File: src/rtl/lock_pkg.sv
// Shared types and constants for the combination-lock digit interface.
package lock_pkg;

    typedef enum logic [2:0] {
        IDLE  = 3'd0,
        SEND  = 3'd1,
        CHECK = 3'd2,
        FLUSH = 3'd3,
        DONE  = 3'd4
    } sender_state_t;

    localparam int             LOCK_DIGIT_W      = 4;
    localparam int             LOCK_MAX_DIGITS   = 8;
    localparam logic [3:0]     LOCK_IDLE_DIGIT   = 4'hF;
    localparam logic [23:0]    LOCK_DEFAULT_CODE = 24'h335256;

    // pos counts nibbles up from the least significant end of the packed code.
    function automatic logic [LOCK_DIGIT_W-1:0] code_nibble(
        input logic [LOCK_MAX_DIGITS*LOCK_DIGIT_W-1:0] code,
        input int                                      pos
    );
        return code[pos*LOCK_DIGIT_W +: LOCK_DIGIT_W];
    endfunction

endpackage

File: src/rtl/lock_code_sender.sv
// Sends the stored code into the lock one digit per cycle and confirms it opened.
// Define LOCK_CODE_SENDER_RETRY_EN to compile in the FLUSH state and retries up to MAX_TRIES.
module lock_code_sender
    import lock_pkg::*;
#(
    parameter logic [LOCK_MAX_DIGITS*LOCK_DIGIT_W-1:0] CODE = {8'h00, LOCK_DEFAULT_CODE},
    parameter int NUM_DIGITS   = 6,
    parameter int CHECK_CYCLES = 2,
    parameter int MAX_TRIES    = 3
)(
    input  logic                             clk,
    input  logic                             reset,
    input  logic                             start,
    input  logic                             locked,
    output logic [LOCK_DIGIT_W-1:0]          digit,
    output logic                             busy,
    output logic                             done,
    output logic                             success,
    output logic [$clog2(MAX_TRIES+1)-1:0]   attempts
);

    localparam int IDX_W = 3;
    localparam int CHK_W = $clog2(CHECK_CYCLES + 1);
    localparam int ATT_W = $clog2(MAX_TRIES + 1);

    sender_state_t             state_q, state_d;
    logic [IDX_W-1:0]          idx_q, idx_d;
    logic [CHK_W-1:0]          chk_q, chk_d;
    logic [ATT_W-1:0]          attempts_q, attempts_d;
    logic                      success_q, success_d;
    logic [LOCK_DIGIT_W-1:0]   digit_q, digit_d;
    logic                      busy_q, busy_d;
    logic                      done_q, done_d;

    always_ff @(posedge clk or posedge reset) begin
        if (reset) begin
            state_q    <= IDLE;
            idx_q      <= '0;
            chk_q      <= '0;
            attempts_q <= '0;
            success_q  <= 1'b0;
            digit_q    <= LOCK_IDLE_DIGIT;
            busy_q     <= 1'b0;
            done_q     <= 1'b0;
        end else begin
            state_q    <= state_d;
            idx_q      <= idx_d;
            chk_q      <= chk_d;
            attempts_q <= attempts_d;
            success_q  <= success_d;
            digit_q    <= digit_d;
            busy_q     <= busy_d;
            done_q     <= done_d;
        end
    end

    always_comb begin
        state_d    = state_q;
        idx_d      = idx_q;
        chk_d      = chk_q;
        attempts_d = attempts_q;
        success_d  = success_q;

        case (state_q)
            IDLE: begin
                if (start) begin
                    state_d    = SEND;
                    idx_d      = '0;
                    success_d  = 1'b0;
                    attempts_d = ATT_W'(1);
                end
            end
            SEND: begin
                if (idx_q == IDX_W'(NUM_DIGITS - 1)) begin
                    state_d = CHECK;
                    chk_d   = '0;
                end else begin
                    idx_d = idx_q + IDX_W'(1);
                end
            end
            CHECK: begin
                if (!locked) begin
                    state_d   = DONE;
                    success_d = 1'b1;
                end else if (chk_q == CHK_W'(CHECK_CYCLES - 1)) begin
                    state_d   = DONE;
                    success_d = 1'b0;
`ifdef LOCK_CODE_SENDER_RETRY_EN
                    if (attempts_q < ATT_W'(MAX_TRIES)) begin
                        state_d = FLUSH;
                    end
`endif
                end else begin
                    chk_d = chk_q + CHK_W'(1);
                end
            end
`ifdef LOCK_CODE_SENDER_RETRY_EN
            FLUSH: begin
                state_d    = SEND;
                idx_d      = '0;
                attempts_d = attempts_q + ATT_W'(1);
            end
`endif
            DONE: begin
                state_d = IDLE;
            end
            default: begin
                state_d = IDLE;
            end
        endcase

        // Outputs are derived from the next state so they line up with it once registered.
        digit_d = LOCK_IDLE_DIGIT;
        if (state_d == SEND) begin
            digit_d = code_nibble(CODE, NUM_DIGITS - 1 - int'(idx_d));
        end
        busy_d = (state_d != IDLE);
        done_d = (state_d == DONE);
    end

    assign digit    = digit_q;
    assign busy     = busy_q;
    assign done     = done_q;
    assign success  = success_q;
    assign attempts = attempts_q;

endmodule

File: config.mk
export PLATFORM = asap7
export DESIGN_NAME = lock_code_sender
export DESIGN_NICKNAME = d
export VERILOG_FILES = /design/src/rtl/lock_pkg.sv /design/src/rtl/lock_code_sender.sv
export SDC_FILE = /design/constraint.sdc
export NUM_CORES = 1
export LEC_CHECK = 0
export BUFFER_PORTS_ARGS = -buffer_cell BUFx2_ASAP7_75t_R
export CAP_MARGIN = 20
export CORE_UTILIZATION = 49
export CORNER = TC
export DETAILED_ROUTE_END_ITERATION = 10
export PLACE_DENSITY = 0.8
export SLEW_MARGIN = 0
export SYNTH_ARGS = -nofsm -noshare
export SYNTH_HDL_FRONTEND = slang
export SYNTH_SLANG_ARGS = --single-unit
File: constraint.sdc
# times in ps, capacitances in fF
create_clock -name clk -period 180 [get_ports clk]
set_input_delay 36 -clock clk [delete_from_list [all_inputs] [get_ports clk]]
set_output_delay 36 -clock clk [all_outputs]
set_load 0.5 [all_outputs]
## Word-level counts from Yosys, hierarchy flattened

Cells that the tools add are included.

| storage, ports and cells | value |
|---|---|
| flip-flop bits (word level) | 16 |
| input bits | 4 |
| output and inout bits | 9 |
| word-level logic and storage cells | 47 |

| cells by class | value |
|---|---|
| add/sub/neg operators | 3 |
| eq/ne operators | 11 |
| shift-type cells | 1 |
| mux-type cells | 17 |
| reduce and logical (&&, ||, !) cells | 7 |

Operator list:

| kind | count |
|---|---|
| $shiftx A32 B6 Y4 const A | 1 |
| $mux W3 | 6 |
| $pmux W3 S3 | 1 |
| $ne A2 B2 Y1 const B | 4 |
| $eq A3 B1 Y1 const B | 2 |
| $eq A3 B3 Y1 const B | 2 |
| $mux W2 | 3 |
| $pmux W3 S2 | 1 |
| $mux W4 | 1 |
| $pmux W2 S2 | 1 |
| $reduce_and A4 Y1 | 1 |
| $reduce_bool A2 Y1 | 2 |
| $sub A3 B3 Y4 const A | 1 |
| $add A3 B1 Y3 const B | 1 |
| $eq A3 B2 Y1 const B | 1 |
| $logic_not A3 Y1 | 1 |
| $mux W1 | 3 |
| $ne A3 B3 Y1 const B | 1 |
| $reduce_and A3 Y1 | 1 |
| $reduce_bool A3 Y1 | 1 |
| $add A2 B1 Y2 const B | 1 |
| $eq A2 B1 Y1 const B | 1 |
| $pmux W1 S2 | 1 |
| $reduce_and A2 Y1 | 1 |

## Logic depth before layout (Yosys ltp)

Gate-level depths: netlist (run 1).

| logic depth | value |
|---|---|
| depth in word-level cells | 6 |
| depth in mapped cells | 5 |
| mapped depth without buffers | 4 |

## Least setup slack after synthesis (run 1)

Ideal clock, no wire load.

| timing path | value |
|---|---|
| path kind | flip-flop to flip-flop |
| from | register idx_q[2] |
| to | register chk_q[0] |
| arrival | 178.8 ps |
| slack | -27.4 ps |
| stages on the path, launching flop included | 6 |
| buffers on the path | 1 |
| clock period less this slack | 207.4 ps |
| path through | DFFASRHQNx1 INVx1 AND5x2 AO21x2 BUFx6f OAI22x1 |

| on the way | value |
|---|---|
| word-level cells in the longest chain between the ends | 3 |

RTL lines:

| what | line | text |
|---|---|---|
| from (decl) | lock_code_sender.sv:27 | `logic [IDX_W-1:0] idx_q, idx_d;` |
| from (signal assigned) | lock_code_sender.sv:47 | `idx_q <= idx_d;` |
| $eq A3 B3 Y1 | lock_code_sender.sv:74 | `if (idx_q == IDX_W'(NUM_DIGITS - 1)) begin` |
| $ne A2 B2 Y1 (no line) | - |  |
| $reduce_and A4 Y1 (no line) | - |  |
| to (signal assigned) | lock_code_sender.sv:48 | `chk_q <= chk_d;` |
| to (decl) | lock_code_sender.sv:28 | `logic [CHK_W-1:0] chk_q, chk_d;` |

Every way passes these cells.
A chain may end at the register's enable or synchronous reset.

==> results of run 1 <==
-- power by group --
part / total [µW] / switching, µW / internal (µW) / leakage [µW]
Sequential: 163 / 21.2 / 142 / 0.00259
Clock: 52.6 / 30.0 / 22.6 / 0.000273
Combinational: 243 / 109 / 135 / 0.00823
-- cell families after synthesis --
| family | Yosys count | synth area share, % |
|---|---|---|
| flip-flops | 15 | 53.94 |
| buffers and inverters | 18 | 8.852 |
| AO/OA/AOI/OAI | 16 | 16.32 |
| other | 2 | 0.8299 |
| AND/OR/NAND/NOR | 21 | 20.06 |
-- critical path: cells and delay by family (launching register included) --
family                 cells  cell delay (ps)
flip-flops                 1               70
AO/OA/AOI/OAI              3               57
AND/OR/NAND/NOR            1               30
buffers and inverters      1               19
-- state kept, by name, indices dropped and copies added (netlist names) --
| name | count |
|---|---|
| attempts | 1 |
| busy | 1 |
| chk_q | 2 |
| digit | 4 |
| done | 1 |
| idx_q | 3 |
| state_q | 2 |
| success | 1 |
-- cell usage in the layout (no fill, tap or decap), drive strengths merged, types with 2 or more instances in the layout --
master and instances:
INV 16, OR3 4, OR2 3, TIEHI 15, AO21 7, OAI22 2
AND3 2, NAND2 4, AO32 2, AOI21 2, DFFASRHQN 15, NOR2 3
AND2 3, BUF 32
-- cell type report --
type,count,area [µm²]
tie,16,0.6998
multi-input combinational,37,3.951
tap,32,0.9331
sequential,15,5.686
inverter,16,0.7290
clock buffer,4,0.2916
timing repair buffer,28,2.435
fill,91,5.103
-- what timing repair did --
| item | CTS | global route |
|---|---|---|
| gates cloned | 0 | 0 |
| endpoints found under the setup margin | 13 | 16 |
| pin swaps | 3 | 4 |
| hold buffers | 0 | 0 |
| gates resized for setup | 3 | 1 |
| setup buffers | 5 | 0 |
-- worst paths after layout --
kind | end | cells after the start | from | slack [ps]
min in group asynchronous | state_q[0] | 2 | reset | 15
max | idx_q[1] | 5 | done | -14
max reg2reg | idx_q[1] | 5 | done | -14
max in group asynchronous | idx_q[0] | 3 | reset | 94
min reg2reg | chk_q[1] | 1 | chk_q[1] | 54
min | success | 2 | locked | 4
-- stage by stage --
stage / hold WS [ps] / instance area [µm²]
after floorplan: 31.12 / 11.17
after global placement: 54.90 / 13.85
after detailed placement: 55.43 / 13.85
after CTS: 3.566 / 14.71
after global routing: 2.328 / 14.73
final: 4.292 / 14.73
-- metal layers --
layer	wire length, µm	global-route usage (%)	part of all wire (%)	up-vias
M7	0	0	0	-
M3	91	12.35	50	58
M2	55	11.97	30	422
M4	23	1.961	13	12
M5	10	3.715	5.5	0
M1	-	-	-	301
M6	0	0	0	0
==> impl_results.md, run 1 <==
* Post-Syn Instances at 72
* Mapped Area at about 11 µm²
* Fin worst setup slack at -14.29 ps
* Pin count of the biggest net entering global routing at 14
* Power density cells at between 30000 and 40000 mW/mm²
* Clock period minus worst slack at 194.3 ps
* Clock Skew at 2.993 ps
* Ys flop type: DFFASRHQNx1
* Synth area leader: DFFASRHQNx1
* Die Width at between 6 and 7 µm
* TritonCTS clock tree: done
* Area Overhead vs Synth at 39.70%
* Slew margin rel. at between 60% and 70%
* FMAX at between 5000 and 6000 MHz
* Hold Path Class: in2reg
* Core ar. at 19.83 µm²
* WL/cell at between 1 and 1.5 µm
* Critical path, cell by cell: AND2x4 -> BUFx6f -> OAI21x1 -> AO21x1 -> AO32x1
* RSZ-0062 raised after global routing: yes
* Syn Area/Cell at about 0.15 µm²
* Crit Path Category: reg2reg
* Worst slack at placement at -20.66 ps
* Final setup TNS at -75.51 ps
* Period utilization at 107.9%
* Gpl congestion at about 0.46
* DR iter-0 viols at 5
* Die area at roughly 44 µm²
* First-pass iteration count of the detailed router at 2
* Vias per inst at roughly 5.4
* Peak supply drop at slightly below 9 mV
* Outcome: complete, but fails checks
* Root buffer cell: BUFx2
* Post-Layout Cell Count at 148
* DP HPWL at between 100 and 150 µm
* Sink Count at 15
* CTS max path bufs at 2
* Row count at 16
* Global-route wire length before repair at 323 µm
* Vias in the first global route at roughly 730
* Clock Latency Late Sink at roughly 43 ps
* Max stage delay cell, worst path: DFFASRHQNx1
* Netlist cell types at 24
* CTS clk-pin slew, worst paths at ~25 ps
* Fin nets at 121
* Max-cap viol count at 0
* Crit start category: register
* Failing checks: negative setup slack
* Post-synth ARST share at 100.0%
* Commonest cells in the netlist: DFFASRHQNx1, INVx1, AO21x1, NAND2x1, OR3x1
* Initial Util at a little over half
* Arrival time at the worst endpoint at ~220 ps
* Worst Tran Pin Value at 118.8 ps
* Final Util at 74.26%
* Power Total at 459.3 µW
* CP Max Fanout at 5
* Largest cells by area after synthesis: DFFASRHQNx1, INVx1, AO21x1, NAND2x1, OR3x1
* CTS buffer count at 3
* Max H-tree Level at 1
* Crit path largest cell delay at a little over 70 ps
* Leakage power at roughly 0.011 µW
* Pins Over Slew Limit at 0
* Number of nets with antenna violations after routing at 0
* Crit path required time at a little over 200 ps
* Residual DRC at 0
* # IOs at 13
* # diodes at 0
* Hold Violations, Final at 0
* Ys Warns at 1
* Yosys reg bits at 15
* Total Routing Usage GR at between 6 and 7%
* Critical path capture point type: register
* WL final at 181 µm
* GRT overflow at 0
* Register area share after synthesis at 53.94%
* Share of cells above drive strength 1 at 38.79%
* Setup Viol. Count Final at 13
* Die Y at about 6.6 µm
* Input/output buffers at 11
* Placed cells at 139
* Top cell type's share of synthesized area at between 50% and 60%
* Routed via count at ~790
Note: power is estimated with default switching activity, not from simulation.
==> run 2, diff against run 1 <==
CORE_ASPECT_RATIO = 0.9   (was not set)
==> run 2 against run 1 <==
The run still ends with negative setup slack unresolved. Combinational power decreased by 6%. Critical path type is now reg2out. Sequential power hardly changed. Routed wire length grew 0.55%. Design area fell by 2.0%. Clock skew up 0.33 ps.
==> impl_results.md, run 2 (same netlist as run 1, synthesis figures left out) <==
* End of the worst register-to-register path: digit[2] (was idx_q[1])
* Hold Path Class: in2reg (unchanged)
* Max stage delay cell, worst path: DFFASRHQNx1 (unchanged)
* Fin worst setup slack at -12.67 ps (was -14.29 ps)
* Worst Tran Pin Value at 119.5 ps (was 118.8 ps)
* Input/output buffers at 11 (unchanged)
* DP HPWL at 133.9 µm (was 135.1 µm)
* Period utilization at 107.0% (was 107.9%)
* Post-DP Area at 13.62 µm² (was 13.85 µm²)
* Max-cap viol count at 0 (unchanged)
* Root buffer cell: BUFx2 (unchanged)
* Crit start category: register (unchanged)
* Final setup TNS at -56.08 ps (was -75.51 ps)
* Critical path, cell by cell: INVx1 -> BUFx3 (was AND2x4 -> BUFx6f -> OAI21x1 -> AO21x1 -> AO32x1)
* Setup Viol. Count Final at 9 (was 13)
* Worst slack at placement at -17.17 ps (was -20.66 ps)
* Number of cells on the worst hold path at 2 (unchanged)
* Hold Violations, Final at 0 (unchanged)
* Clock period minus worst slack at 192.7 ps (was 194.3 ps)
* Row count at 16 (unchanged)
* Most frequent cells in the layout: DFFASRHQNx1, TIEHIx1, INVx1 (was BUFx3, DFFASRHQNx1, TIEHIx1)
* Power Total at 445.6 µW (was 459.3 µW)
* Crit path largest cell delay at 72 ps (was 70 ps)
* RSZ-0062 raised after global routing: yes (unchanged)
* Cts hold-fix bufs at 0 (unchanged)
* Failing checks: negative setup slack (unchanged)
* CP delay by family, top: flip-flops (unchanged)
* CTS buffer count at 3 (unchanged)
* Core ar. at 21.00 µm² (was 19.83 µm²)
* Vias per inst at 5.104 (was 5.358)
* Hold_ws at 5.354 ps (was 4.292 ps)
* Residual DRC at 0 (unchanged)
* Pin count of the biggest net entering global routing at 14 (unchanged)
* CTS max path bufs at 2 (unchanged)
* Number of nets with antenna violations after routing at 0 (unchanged)
* Pins Over Slew Limit at 0 (unchanged)
* DR iter-0 viols at 19 (was 5)
* Global-route wire length before repair at 310 µm (was 323 µm)
* Critical path capture point type: output pin (was register)
* M3 wire length at 96 µm (was 91 µm)
* TritonCTS clock tree: done (unchanged)
* Outcome: complete, but fails checks (unchanged)
* WL final at 182 µm (was 181 µm)
* Clock Latency Late Sink at 43 ps (about the same)
* Psw at 156.5 µW (was 159.8 µW)
* Leakage power at 0.01054 µW (was 0.01109 µW)
* Clock Skew at 3.319 ps (was 2.993 ps)
* Vias in the first global route at 728 (was 734)
* # IOs at 13 (unchanged)
* FMAX at 5190 MHz (was 5147 MHz)
* Total Routing Usage GR at 5.563% (was 6.084%)
* Worst reg2reg path startpoint: done (unchanged)
* Gpl congestion at 0.4621 (was 0.4590)
* Worst reg-to-reg path cell count at 4 (was 5)
* Register-to-register setup slack at -12 ps (was -14 ps)
* Fin nets at 117 (was 121)
* CTS clk-pin slew, worst paths at 26 ps (was 25 ps)
* M2 Wirelength at 69 µm (was 55 µm)
* Max reg flops at 4 (unchanged)
* Min-delay src: locked (unchanged)
* Sw Ratio at 35.12% (was 34.79%)
* Pint at 289.1 µW (was 299.5 µW)
* Combinational share of power at 51.4% (was 53.0%)
* Routed via count at 735 (was 793)
* # diodes at 0 (unchanged)
* Sink Count at 15 (unchanged)
* Die Width at 6.889 µm (was 6.638 µm)
* M4 wire len at 9 µm (was 23 µm)
* GRT overflow at 0 (unchanged)
* WL/cell at 1.264 µm (was 1.223 µm)
* Part of the power in registers at 36.8% (was 35.6%)
* Max H-tree Level at 1 (unchanged)
* Arrival time at the worst endpoint at 157 ps (was 220 ps)
* CP Max Fanout at 3 (was 5)
* First-pass iteration count of the detailed router at 2 (unchanged)
* Share of cells above drive strength 1 at 36.61% (was 38.79%)
* Clock power frac at 11.8% (was 11.5%)
* Crit path required time at 144 ps (was 206 ps)
* Peak supply drop at 10.92 mV (was 8.706 mV)
* Die Y at 6.400 µm (was 6.638 µm)
* Crit Path Category: reg2out (was reg2reg)
* Area Overhead vs Synth at 36.93% (was 39.70%)
* Initial Util at 50.21% (was 53.16%)
* Power density cells at 30870 mW/mm² (was 31190 mW/mm²)
* Buf+Inv Stages, Crit Path at 2 (was 1)
* Cell area after layout at 14.43 µm² (was 14.73 µm²)
* Hold endpoint: success (unchanged)
* Slew margin rel. at 62.65% (was 62.87%)
* Die area at 44.09 µm² (was 44.06 µm²)
run 2: cell count changes in the layout (fill, tap and decap cells not counted):
cell and change:
NAND2x1 +1, BUFx3 -4, AND3x4 +1, AND3x1 -1
NAND2x2 -1
run 2: layer usage:
metal	track usage, %	vias up	part of all wire [%]
M1	-	293	-
M2	11.29	408	38
M3	11.47	24	53
M4	1.761	10	4.9
M5	2.799	0	3.3
M6	0	0	0
M7	0	-	0
run 2: worst reg2reg max path, stage by stage, from the launching register on:
cell	delay [ps]
DFFASRHQNx1	72
AND2x4	32
AND2x4	23
OA211x2	37
NOR2x1	11
run 2: final cells by class:
cell class | count | area (µm²)
clock buffer | 4 | 0.2916
tap | 32 | 0.9331
multi-input combinational | 37 | 4.010
fill | 110 | 6.561
tie | 16 | 0.6998
timing repair buffer | 24 | 2.085
inverter | 16 | 0.7290
sequential | 15 | 5.686
run 2: metrics by stage:
stage	std cells	util, %
after floorplan	86	-
after CTS	143	67.43
after global routing	144	68.75
final	144	68.75
after detailed placement	137	64.86
after global placement	137	64.86
run 2: worst max-delay path by stage:
stage | slack (ps) | cells past startpoint | endpoint | start
floorplan | -27 | 5 | chk_q[0] | done
global placement | -15 | 4 | chk_q[0] | done
detailed placement | -17 | 4 | chk_q[0] | done
CTS | -9 | 4 | digit[2] | done
global route | -18 | 2 | done | done
finish | -13 | 2 | done | done
run 2: power groups by stage:
stage	clock (µW)	combinational, µW	sequential (µW)
finish	52.4	229	164
global placement	0	209	167
CTS	53.9	223	164
floorplan	0	135	171
detailed placement	0	211	168
global route	57.6	240	167
run 2: timing repair:
item / CTS / global route
pin swaps: 5 / 4
endpoints found under the hold margin: 0 / 0
endpoints found under the setup margin: 10 / 11
setup buffers: 2 / 1
gates resized for setup: 2 / 2
==> run 3, diff against run 2 <==
CORE_UTILIZATION = 46   (was 49)
PLACE_DENSITY = 0.76   (was 0.8)
SETUP_SLACK_MARGIN = 20.0   (was not set)
SLEW_MARGIN = 20   (was 0)
==> run 3 against run 2 <==
The flow still finishes with violations (negative setup slack). Die area up 4.5%. Hold slack lost 3.9 ps. Clock-buffer cell count did not move. Sequential share of layout area shrank 0.55 points. Clock power about the same. Critical endpoint is now idx_q[1].
==> impl_results.md, run 3 (same netlist as run 1, synthesis figures left out) <==
* Clock period minus worst slack at 197.0 ps (was 192.7 ps)
* Critical Path End: idx_q[1] (was done)
* Clock Skew at 3.389 ps (was 3.319 ps)
* DP HPWL at 146.8 µm (was 133.9 µm)
* Die area at 46.09 µm² (was 44.09 µm²)
* GRT Max-Usage Layer: M3 (unchanged)
* GRT overflow at 0 (unchanged)
* TritonCTS clock tree: done (unchanged)
* Critical path capture point type: register (was output pin)
* Crit Path Category: reg2reg (was reg2out)
* Pins Over Slew Limit at 0 (unchanged)
* Hold Path Class: in2async (was in2reg)
* Input/output buffers at 11 (unchanged)
* Core ar. at 21.46 µm² (was 21.00 µm²)
* Die Y at 6.541 µm (was 6.400 µm)
* Share of cells above drive strength 1 at 37.72% (was 36.61%)
* Sink Count at 15 (unchanged)
* Row count at 16 (unchanged)
* Peak supply drop at 11.47 mV (was 10.92 mV)
* Routed via count at 741 (was 735)
* Residual DRC at 0 (unchanged)
* Max reg flops at 4 (unchanged)
* Root buffer cell: BUFx2 (unchanged)
* Outcome: complete, but fails checks (unchanged)
* Commonest non-fill, non-tap cell in the layout: BUFx3
* Worst reg2reg path startpoint: done (unchanged)
* WL/cell at 1.240 µm (was 1.264 µm)
* Global-route wire length before repair at 323 µm (was 310 µm)
* Hold_ws at 1.503 ps (was 5.354 ps)
* Vias in the first global route at 766 (was 728)
* Register-to-register setup slack at -17 ps (was -12 ps)
* # IOs at 13 (unchanged)
* Clock Latency Late Sink at 43 ps (about the same)
* Most frequent cells in the layout: BUFx3, DFFASRHQNx1, TIEHIx1 (was DFFASRHQNx1, TIEHIx1, INVx1)
* Placed cells at 139 (was 137)
* Gpl congestion at 0.4582 (was 0.4621)
* Fin nets at 119 (was 117)
* Area Overhead vs Synth at 38.87% (was 36.93%)
* Cts hold-fix bufs at 0 (unchanged)
* Power density cells at 31400 mW/mm² (was 30870 mW/mm²)
* Slew margin rel. at 83.86% (was 62.65%)
* Max H-tree Level at 1 (unchanged)
* CTS buffer count at 3 (unchanged)
* Setup Viol. Count Final at 13 (was 9)
* Max-cap viol count at 0 (unchanged)
* Post-Layout Cell Count at 146 (was 144)
* End of the worst register-to-register path: idx_q[1] (was digit[2])
* Vias per inst at 5.075 (was 5.104)
* Critical path, cell by cell: AND2x4 -> BUFx6f -> OAI21x1 -> AO21x1 -> AO32x1 (was INVx1 -> BUFx3)
* Fin worst setup slack at -17.05 ps (was -12.67 ps)
* CP Max Fanout at 5 (was 3)
* First-pass iteration count of the detailed router at 2 (unchanged)
* Cell area after layout at 14.64 µm² (was 14.43 µm²)
* Fill cell count at 116 (was 110)
* M4 Resource Use GR at 1.544% (was 1.761%)
* Worst reg-to-reg path cell count at 5 (was 4)
* Period utilization at 109.5% (was 107.0%)
* # diodes at 0 (unchanged)
* FMAX at 5075 MHz (was 5190 MHz)
* Number of nets with antenna violations after routing at 0 (unchanged)
* Crit path largest cell delay at 72 ps (about the same)
* Arrival time at the worst endpoint at 222 ps (was 157 ps)
* GR Layer Usage M3 at 12.13% (was 11.47%)
* Die Width at 7.046 µm (was 6.889 µm)
* Total Routing Usage GR at 5.566% (was 5.563%)
* Post-DP Area at 13.91 µm² (was 13.62 µm²)
* Crit path required time at 205 ps (was 144 ps)
* Leakage power at 0.01107 µW (was 0.01054 µW)
* Crit start category: register (unchanged)
* Initial Util at 49.11% (was 50.21%)
* Max stage delay cell, worst path: DFFASRHQNx1 (unchanged)
* Critical Path Source: done (unchanged)
* Hold Violations, Final at 0 (unchanged)
* Final setup TNS at -100.3 ps (was -56.08 ps)
* DR iter-0 viols at 10 (was 19)
* Worst Tran Pin Value at 51.66 ps (was 119.5 ps)
* WL final at 181 µm (was 182 µm)
* CTS clk-pin slew, worst paths at 26 ps (about the same)
* CTS max path bufs at 2 (unchanged)
* RSZ-0062 raised after global routing: yes (unchanged)
* Failing checks: negative setup slack (unchanged)
* M2 global-route usage at 10.80% (was 11.29%)
* Pin count of the biggest net entering global routing at 12 (was 14)
## run 3: worst max-delay path: cells and delay by family, from the launching register on
family	cells	cell delay, ps
flops	1	72
compound gates	3	58
simple gates	1	30
buf+inv	1	18
## run 3: worst min path at each step
stage                     startpoint  endpoint  slack (ps)  cells after the start
after floorplan               locked   success          31                      1
after global placement      chk_q[1]  chk_q[1]          55                      1
after detailed placement    chk_q[1]  chk_q[1]          55                      1
after CTS                      reset  digit[2]           1                      2
after global routing           reset  digit[2]           2                      2
final                          reset  digit[2]           2                      2
## run 3: through the flow
stage          worst slack [ps]  power (µW)  utilization, %
6_report                 -17.05       459.6           68.21
5_1_grt                  -19.94       478.1           68.21
4_1_cts                  -13.06       459.9           68.21
3_5_place_dp             -18.05       395.4           64.81
3_3_place_gp             -13.46       389.1           64.81
2_1_floorplan            -27.14       306.9               -
## run 3: where the power goes
group | internal, µW | leakage [µW] | total, µW | switching, µW
clock network | 22.6 | 0.000273 | 52.5 | 29.9
registers | 142 | 0.00259 | 163 | 20.7
logic | 136 | 0.00821 | 244 | 108
total | 301 | 0.0111 | 460 | 158
## run 3: area by class of cell
cell class                      instances  area (µm²)  area share (%)
Tap cell                               32      0.9331           6.375
Sequential cell                        15       5.686           38.84
Inverter                               16      0.7290           4.980
Tie cell                               16      0.6998           4.781
Multi-Input combinational cell         37       3.893           26.59
Timing Repair Buffer                   26       2.406           16.43
Clock buffer                            4      0.2916           1.992
## run 3: metal layers
metal	vias up	wire length, µm
M4	11	10
M5	0	10
M1	297	-
M6	0	0
M3	32	95
M7	-	0
M2	401	64
## run 3: timing repair
action	in CTS	in global routing
pin swaps	5	1
endpoints found under the hold margin	0	0
gates resized for setup	9	0
endpoints found under the setup margin	23	23
setup buffers	3	0
gates cloned	0	0
